`config.mk`:
```
export PLATFORM = ihp-sg13g2
export DESIGN_NAME = bus_arbiter
export DESIGN_NICKNAME = d
export VERILOG_FILES = /design/src/rtl/bus_arbiter_pkg.sv /design/src/rtl/bus_arbiter_rr.sv /design/src/rtl/bus_arbiter.sv
export SDC_FILE = /design/constraint.sdc
export NUM_CORES = 1
export LEC_CHECK = 0
export BUFFER_PORTS_ARGS = -buffer_cell sg13g2_buf_2
export CORE_ASPECT_RATIO = 0.8
export CORE_UTILIZATION = 44
export CTS_CLUSTER_SIZE = 6
export DETAILED_ROUTE_END_ITERATION = 16
export PLACE_DENSITY = 0.83
export SYNTH_ARGS = -nofsm -noshare
export SYNTH_HDL_FRONTEND = slang
export SYNTH_SLANG_ARGS = --single-unit
export TNS_END_PERCENT = 20
```
`constraint.sdc`:
```
create_clock -name clk -period 3.8 [get_ports clk]
set_input_delay 0.95 -clock clk [delete_from_list [all_inputs] [get_ports clk]]
set_output_delay 0.95 -clock clk [all_outputs]
set_load 0.02 [all_outputs]
```
`src/rtl/bus_arbiter_pkg.sv`:
```
// Shared types and constants for the two-master bus arbiter.
package bus_arbiter_pkg;

  localparam int DATA_W = 32;
  localparam int STRB_W = 4;

  typedef enum logic [1:0] {
    IDLE = 2'd0,
    BUSY = 2'd1,
    DONE = 2'd2
  } state_t;

  localparam logic [DATA_W-1:0] ERR_RDATA_DEFAULT = 32'hFFFF_FFFF;

endpackage

```
`src/rtl/bus_arbiter_rr.sv`:
```
// Combinational two-way round-robin pick: one-hot select among valid requesters.
module bus_arbiter_rr
  import bus_arbiter_pkg::*;
(
  input  logic [1:0] valid,
  input  logic       prio,
  output logic [1:0] sel
);

  // prio=0 favours m0, prio=1 favours m1; only matters when both request
  always_comb begin
    sel = 2'b00;
    case (valid)
      2'b01:   sel = 2'b01;
      2'b10:   sel = 2'b10;
      2'b11:   sel = prio ? 2'b10 : 2'b01;
      default: sel = 2'b00;
    endcase
  end

endmodule

```
`src/rtl/bus_arbiter.sv`:
```
// Two-master to one-peripheral arbiter with round-robin grant and a BUSY-state
// timeout that returns ERR_RDATA to the owner if the peripheral never answers.
module bus_arbiter
  import bus_arbiter_pkg::*;
#(
  parameter int                TIMEOUT   = 16,
  parameter logic [DATA_W-1:0] ERR_RDATA = ERR_RDATA_DEFAULT
) (
  input  logic              clk,
  input  logic              reset,
  input  logic              m0_valid,
  output logic              m0_ready,
  input  logic [STRB_W-1:0] m0_wstrb,
  input  logic [DATA_W-1:0] m0_addr,
  input  logic [DATA_W-1:0] m0_wdata,
  output logic [DATA_W-1:0] m0_rdata,
  input  logic              m1_valid,
  output logic              m1_ready,
  input  logic [STRB_W-1:0] m1_wstrb,
  input  logic [DATA_W-1:0] m1_addr,
  input  logic [DATA_W-1:0] m1_wdata,
  output logic [DATA_W-1:0] m1_rdata,
  output logic              s_valid,
  input  logic              s_ready,
  output logic [STRB_W-1:0] s_wstrb,
  output logic [DATA_W-1:0] s_addr,
  output logic [DATA_W-1:0] s_wdata,
  input  logic [DATA_W-1:0] s_rdata,
  output logic [1:0]        grant,
  output logic              timeout
);

  localparam int              CNT_W    = $clog2(TIMEOUT + 1);
  localparam logic [CNT_W-1:0] CNT_LAST = CNT_W'(TIMEOUT - 1);
  localparam logic [CNT_W-1:0] CNT_MAX  = CNT_W'(TIMEOUT);

  state_t            state;
  logic              prio;
  logic [CNT_W-1:0]  cnt;
  logic [1:0]        pick;
  logic              finish;
  logic [DATA_W-1:0] rsp;

  function automatic logic [CNT_W-1:0] sat_inc(input logic [CNT_W-1:0] v);
    return (v == CNT_MAX) ? v : v + 1'b1;
  endfunction

  bus_arbiter_rr u_rr (
    .valid ({m1_valid, m0_valid}),
    .prio  (prio),
    .sel   (pick)
  );

  // A ready on the expiring cycle wins over the timeout
  assign finish = s_ready || (cnt == CNT_LAST);
  assign rsp    = s_ready ? s_rdata : ERR_RDATA;

  always_ff @(posedge clk or posedge reset) begin
    if (reset) begin
      state    <= IDLE;
      prio     <= 1'b0;
      cnt      <= '0;
      s_valid  <= 1'b0;
      s_wstrb  <= '0;
      s_addr   <= '0;
      s_wdata  <= '0;
      m0_ready <= 1'b0;
      m1_ready <= 1'b0;
      m0_rdata <= '0;
      m1_rdata <= '0;
      grant    <= 2'b00;
      timeout  <= 1'b0;
    end else begin
      m0_ready <= 1'b0;
      m1_ready <= 1'b0;
      timeout  <= 1'b0;
      case (state)
        IDLE: begin
          if (|pick) begin
            grant   <= pick;
            s_valid <= 1'b1;
            s_wstrb <= pick[1] ? m1_wstrb : m0_wstrb;
            s_addr  <= pick[1] ? m1_addr  : m0_addr;
            s_wdata <= pick[1] ? m1_wdata : m0_wdata;
            cnt     <= '0;
            prio    <= pick[0];
            state   <= BUSY;
          end
        end
        BUSY: begin
          if (finish) begin
            s_valid <= 1'b0;
            timeout <= !s_ready;
            if (grant[1]) begin
              m1_rdata <= rsp;
              m1_ready <= 1'b1;
            end else begin
              m0_rdata <= rsp;
              m0_ready <= 1'b1;
            end
            state <= DONE;
          end else begin
            cnt <= sat_inc(cnt);
          end
        end
        DONE: begin
          grant <= 2'b00;
          state <= IDLE;
        end
        default: state <= IDLE;
      endcase
    end
  end

endmodule

```
==> flow_metrics.env, run 1 <==
export IMPL_coreArea_sq_um=26500
export IMPL_cts_setup_buffers=0
export IMPL_area_delta_synth_final_pct=36.6
export IMPL_r2r_start="cnt[0]$_DFFE_PP0P_"
export IMPL_floorplan_die_width_um=220
export IMPL_synthesis_instances=471
export IMPL_drc=0
export IMPL_critical_path_top_cell_by_count="sg13g2_buf_1"
export IMPL_slew_limit_headroom_pct=89.6
export IMPL_numPortBuffers=310
export IMPL_finalHoldViolCount=0
export IMPL_cts_tree="done"
export IMPL_floorplan_initialDensity_pct=45.4
export IMPL_timing_reg2reg_setup_slack_ns=2.15
export IMPL_netlist_top_cells_area="sg13g2_dfrbpq_1 59%, sg13g2_mux2_1 30%, sg13g2_nand2b_1 2.7%, sg13g2_buf_16 1.1%, sg13g2_buf_1 0.97%"
export IMPL_tns_ns=0
export IMPL_switching_share_pct=24.7
export IMPL_half_perimeter_wire_length_after_detailed_placement_um=21900
export IMPL_grt_remaining_overflow=0
export IMPL_path_max_fanout=8
export IMPL_cts_sinks=146
export IMPL_max_vdd_ir_drop_uv=5080
export IMPL_ys_seq_elements=146
export IMPL_postCtsHoldBufs=0
export IMPL_worst_setup_path_end_kind="flip-flop"
export IMPL_post_synth_cell_area_avg_sq_um=25.5
export IMPL_cpMaxStageDelayCell="sg13g2_buf_1"
export IMPL_layout_cells_non_filler=873
export IMPL_drt_initial_drc_count=196
export IMPL_cell_internal_pwr_mw=5.24
export IMPL_first_pass_grt_wire_length_um=40300
export IMPL_comb_power_share_pct=28.0
export IMPL_detail_route_wirelength_um=27200
export IMPL_fmax_ghz=0.481
export IMPL_timing_max_cap_violations=0
export IMPL_power_clock_fraction_pct=25.7
export IMPL_finalWorstPathRequiredPeriod_ns=2.08
export IMPL_tightest_slew_ns=0.260
export IMPL_dp_cells=810
export IMPL_power_sequential_fraction_pct=46.3
export IMPL_drt_pre_antenna_iters=4
export IMPL_report_final_setup_viol=0
export IMPL_avgViaCountPerCell=5.57
export IMPL_synth_most_common_cell="sg13g2_mux2_1"
export IMPL_wire_per_inst_um=31.1
export IMPL_crit_path_largest_cell_delay_ns=0.26
export IMPL_core_rowCount=38
export IMPL_grt_start_max_net_pins=17
export IMPL_final_antenna_net_count=0
export IMPL_path_delay_family="buffers and inverters"
export IMPL_dieHeight_um=183
export IMPL_synth_seq_area_share_pct=59.5
export IMPL_synth_largest_area_cell="sg13g2_dfrbpq_1"
export IMPL_clock_skew_ns=0.00617
export IMPL_clock_tree_htree_level_count=5
export IMPL_cts_inserted_buffers=49
export IMPL_ys_warnings_count=1
export IMPL_failed_checks="max-fanout violations"
export IMPL_postSynthNetCount=644
export IMPL_timing_setup_critical_path_class="in -> reg"
export IMPL_boundaryPins=311
export IMPL_vias=4864
export IMPL_start_kind="primary input"
export IMPL_timing_critical_path_from="m0_valid"
export IMPL_ys_flop_type="sg13g2_dfrbpq_1"
export IMPL_num_tapcells=0
export IMPL_timing_critical_path_depth=8
export IMPL_nets=1034
export IMPL_finalMaxSlewViolations=0
export IMPL_power_per_cell_area_nw_per_um2=424
export IMPL_drive_above_1_share_pct=41.4
export IMPL_netlist_area_sq_um=12000
export IMPL_clk_pin_slew_worst_paths_ns=0.02
export IMPL_run_status="finished with violations"
export IMPL_drv_fanout=1
export IMPL_antennaDiodeCount=0
export IMPL_synth_top_cell_area_share_pct=59.5
export IMPL_fin_util_pct=62.1
export IMPL_yosysUniqueCellTypes=23
export IMPL_die_area_sq_um=40200
export IMPL_vias_in_the_first_global_route=5460
export IMPL_final_period_utilization_pct=54.8
export IMPL_worstSkewPairLatency_ns=0.36
export IMPL_post_cts_resized_instances=0
export IMPL_worstReg2RegEnd="m1_rdata[1]$_DFFE_PP0P_"
export IMPL_rsz0062_at_grt="false"
export IMPL_groute_usage_overall_pct=8.79
export IMPL_worst_ep_required_time_ns=4.04
export IMPL_worstRegToRegCells=6
export IMPL_critPathCapture="s_wdata[16]$_DFFE_PP0P_"
export IMPL_clk_buf_depth=3
export IMPL_critical_path_n_buffers_inverters=4
export IMPL_leakage_power_nw=776
export IMPL_power_net_switching_mw=1.72
export IMPL_grt_antenna_before_repair=0
export IMPL_ys_top_cells_by_count="201 x sg13g2_mux2_1, 146 x sg13g2_dfrbpq_1, 36 x sg13g2_nand2b_1"
export IMPL_timing_critical_path_cells="buf_2 -> nand2b_1 -> and2_1 -> buf_1 -> buf_1 -> buf_1 -> mux2_1 -> mux2_1"
export IMPL_timing_critical_path_arrival_ns=2.32
export IMPL_gp_routability_congestion=0.572
export IMPL_hold_path_class="reg -> reg"
export IMPL_root_buffer="sg13g2_buf_8"
## flip-flops by register name (all words and copies together) (netlist names)
register	count
m0_rdata	32
m1_rdata	32
s_addr	32
s_wdata	32
cnt	5
s_wstrb	4
grant	2
state	2
m0_ready	1
m1_ready	1
prio	1
s_valid	1
timeout	1
## metrics by stage
| stage | setup WS, ns | hold slack [ns] | power [mW] | instance area [sq um] |
|---|---|---|---|---|
| detailed placement | 1.37 | 0.288 | 5.21 | 14900 |
| CTS | 1.73 | 0.295 | 7.02 | 16400 |
| finish | 1.72 | 0.289 | 6.97 | 16400 |
| global placement | 1.43 | 0.279 | 5.18 | 14900 |
| floorplan | 0.153 | 0.260 | 4.47 | 12000 |
| global route | 1.65 | 0.314 | 7.26 | 16400 |
## worst min path at each step
stage                                endpoint                 from  slack, ns  cells past startpoint
after floorplan              prio$_DFFE_PP0P_     prio$_DFFE_PP0P_       0.26                      2
after global placement       prio$_DFFE_PP0P_     prio$_DFFE_PP0P_       0.28                      2
after detailed placement  s_valid$_DFFE_PP0P_  s_valid$_DFFE_PP0P_       0.29                      2
after CTS                 s_valid$_DFFE_PP0P_  s_valid$_DFFE_PP0P_       0.30                      2
after global routing         prio$_DFFE_PP0P_     prio$_DFFE_PP0P_       0.31                      2
final                     s_valid$_DFFE_PP0P_  s_valid$_DFFE_PP0P_       0.29                      2
## layout make-up
class	count	area (sq um)
Sequential cell	146	7150
Fill cell	1268	10000
Clock inverter	14	76.2
Timing Repair Buffer	369	3240
Multi-Input combinational cell	283	4400
Inverter	12	65.3
Clock buffer	49	1500
## placed cells by master (no fill, tap or decap), types with 3 or more instances in the layout
cell type and instances:
sg13g2_a21oi_1 6, sg13g2_a22oi_1 3, sg13g2_buf_1 58, sg13g2_buf_16 16, sg13g2_buf_2 311, sg13g2_buf_8 33
sg13g2_dfrbpq_1 146, sg13g2_inv_1 26, sg13g2_mux2_1 201, sg13g2_nand2_1 7, sg13g2_nand2b_1 36, sg13g2_nor2_1 5
sg13g2_nor3_1 6, sg13g2_o21ai_1 9
## worst reg2reg max path: stages, from the launching register on
cell	delay, ns
sg13g2_dfrbpq_1	0.22
sg13g2_nand3_1	0.17
sg13g2_o21ai_1	0.19
sg13g2_and3_1	0.31
sg13g2_buf_2	0.21
sg13g2_buf_1	0.24
sg13g2_mux2_1	0.21
## per-layer routing
layer   up-vias  track usage, %  wire [um]
Metal1     2575               -          -
Metal2     2240            22.2      15100
Metal4        0           0.120        366
Metal5        -               0          0
Metal3       49            13.7      11700
## logic make-up after synthesis
kind of cell | count (synthesis) | share of synthesized area [%]
compound gates | 19 | 1.52
flops | 146 | 59.5
mux | 201 | 30.3
buf+inv | 42 | 4.00
simple gates | 63 | 4.71
## power by group through the flow
stage	Sequential [mW]	Combinational [mW]	Clock, mW
final	3.23	1.95	1.79
after CTS	3.24	1.98	1.80
after global routing	3.29	2.08	1.88
after global placement	3.23	1.94	0
after floorplan	3.58	0.891	0
after detailed placement	3.24	1.97	0
No activity file was read; power rests on OpenSTA's default activity.
==> run 2: changes to the inputs <==
Settings changed: CORE_UTILIZATION 44 to 49, PLACE_DENSITY 0.83 to 0.87.
Clock period 3.8 ns to 2.1 ns, I/O delays scaled along.
==> flow_metrics.env, run 2 (synthesized netlist as in run 1, its figures left out) <==
export IMPL_root_buffer="sg13g2_buf_8"
export IMPL_hold_worst_slack_ns=0.305
export IMPL_drc=0
export IMPL_clk_pin_slew_worst_paths_ns=0.03
export IMPL_cts_sinks=146
export IMPL_postCtsHoldBufs=0
export IMPL_cts_setup_buffers=0
export IMPL_coreArea_sq_um=23800
export IMPL_groute_layer_metal2_usage_pct=29.0
export IMPL_gp_routability_congestion=0.602
export IMPL_final_period_utilization_pct=71.3
export IMPL_timing_setup_critical_path_class="reg -> reg"
export IMPL_finalHoldViolCount=0
export IMPL_boundaryPins=311
export IMPL_cts_tree="done"
export IMPL_worst_setup_path_end_kind="flip-flop"
export IMPL_drive_above_1_share_pct=42.2
export IMPL_hold_path_class="reg -> reg"
export IMPL_post_cts_resized_instances=0
export IMPL_report_final_setup_viol=0
export IMPL_first_pass_grt_wire_length_um=44900
export IMPL_gr_max_usage_layer="Metal2"
export IMPL_start_kind="flip-flop"
export IMPL_die_area_sq_um=36800
export IMPL_cts_inserted_buffers=49
export IMPL_timing_critical_path_arrival_ns=1.74
export IMPL_area_delta_synth_final_pct=37.8
export IMPL_slew_limit_headroom_pct=89.8
export IMPL_run_status="finished with violations"
export IMPL_drt_pre_antenna_iters=4
export IMPL_grt_remaining_overflow=0
export IMPL_dp_cells=818
export IMPL_vias_in_the_first_global_route=5601
export IMPL_vias=5220
export IMPL_layout_cells_non_filler=881
export IMPL_timing_max_cap_violations=0
export IMPL_wire_per_inst_um=34.2
export IMPL_leakage_power_nw=608
export IMPL_clock_tree_htree_level_count=5
export IMPL_floorplan_initialDensity_pct=50.6
export IMPL_drt_initial_drc_count=268
export IMPL_grt_start_max_net_pins=17
export IMPL_fmax_ghz=0.668
export IMPL_mostFrequentLayoutCells="316 x sg13g2_buf_2, 201 x sg13g2_mux2_1, 146 x sg13g2_dfrbpq_1"
export IMPL_layout_cells_most_common="sg13g2_buf_2"
export IMPL_grt_antenna_before_repair=0
export IMPL_avgViaCountPerCell=5.93
export IMPL_finalWorstPathRequiredPeriod_ns=1.50
export IMPL_antennaDiodeCount=0
export IMPL_final_antenna_net_count=0
export IMPL_power_per_cell_area_nw_per_um2=772
export IMPL_global_route_usage_metal3_pct=15.6
export IMPL_rsz0062_at_grt="false"
export IMPL_clock_skew_ns=0.00538
export IMPL_groute_usage_overall_pct=10.8
export IMPL_finalMaxSlewViolations=0
export IMPL_metal4_track_demand_over_resource_pct=0.158
export IMPL_drv_fanout=1
export IMPL_path_max_fanout=8
export IMPL_tightest_slew_ns=0.255
export IMPL_dieHeight_um=175
export IMPL_core_rowCount=36
export IMPL_detail_route_wirelength_um=30200
export IMPL_floorplan_die_width_um=210
export IMPL_nets=1042
export IMPL_clk_buf_depth=3
export IMPL_numPortBuffers=310
export IMPL_tns_ns=0
export IMPL_worst_ep_required_time_ns=2.34
export IMPL_max_vdd_ir_drop_uv=9640
export IMPL_half_perimeter_wire_length_after_detailed_placement_um=23800
export IMPL_worstSkewPairLatency_ns=0.37
export IMPL_failed_checks="max-fanout violations"
export IMPL_num_tapcells=0
## run 2: cell type report
cell class	instances	area (sq um)
Sequential cell	146	7150
Multi-Input combinational cell	283	4400
Clock buffer	49	1500
Timing Repair Buffer	377	3380
Fill cell	1003	7200
Inverter	12	67.1
Clock inverter	14	76.2
## run 2: path summary, 6_finish.rpt
kind                                          start                       end  slack (ns)  cells after the start
worst max register to register   cnt[0]$_DFFE_PP0P_  m1_rdata[14]$_DFFE_PP0P_        0.60                      5
min in group asynchronous                     reset  m0_rdata[10]$_DFFE_PP0P_        0.57                      3
worst min register to register  s_valid$_DFFE_PP0P_       s_valid$_DFFE_PP0P_        0.30                      2
worst min-delay path            s_valid$_DFFE_PP0P_       s_valid$_DFFE_PP0P_        0.30                      2
worst max-delay path             cnt[0]$_DFFE_PP0P_  m1_rdata[14]$_DFFE_PP0P_        0.60                      5
max in group asynchronous                     reset   m0_rdata[5]$_DFFE_PP0P_        1.08                      5
## run 2: layer usage
layer,routed length [um],vias up
Metal5,0,-
Metal4,860,0
Metal3,12000,132
Metal2,17300,2502
Metal1,-,2586
## run 2: power by group
| group | switching (mW) | internal, mW |
|---|---|---|
| registers | 0.485 | 5.41 |
| logic | 1.78 | 1.84 |
| clock network | 1.00 | 2.28 |
## run 2: through the flow
stage / power, mW / utilization [%] / cell area, sq um / worst slack, ns
floorplan: 8.07 / - / 12000 / 0.0962
global placement: 9.39 / 63.1 / 15000 / 0.472
detailed placement: 9.53 / 63.1 / 15000 / 0.400
CTS: 12.9 / 69.7 / 16600 / 0.609
global route: 13.3 / 69.7 / 16600 / 0.490
finish: 12.8 / 69.7 / 16600 / 0.604
## run 2: worst max-delay path, stage by stage (launching register included)
cell	delay [ns]
sg13g2_dfrbpq_1	0.21
sg13g2_nand3_1	0.17
sg13g2_o21ai_1	0.19
sg13g2_and3_1	0.31
sg13g2_buf_1	0.27
sg13g2_mux2_1	0.23
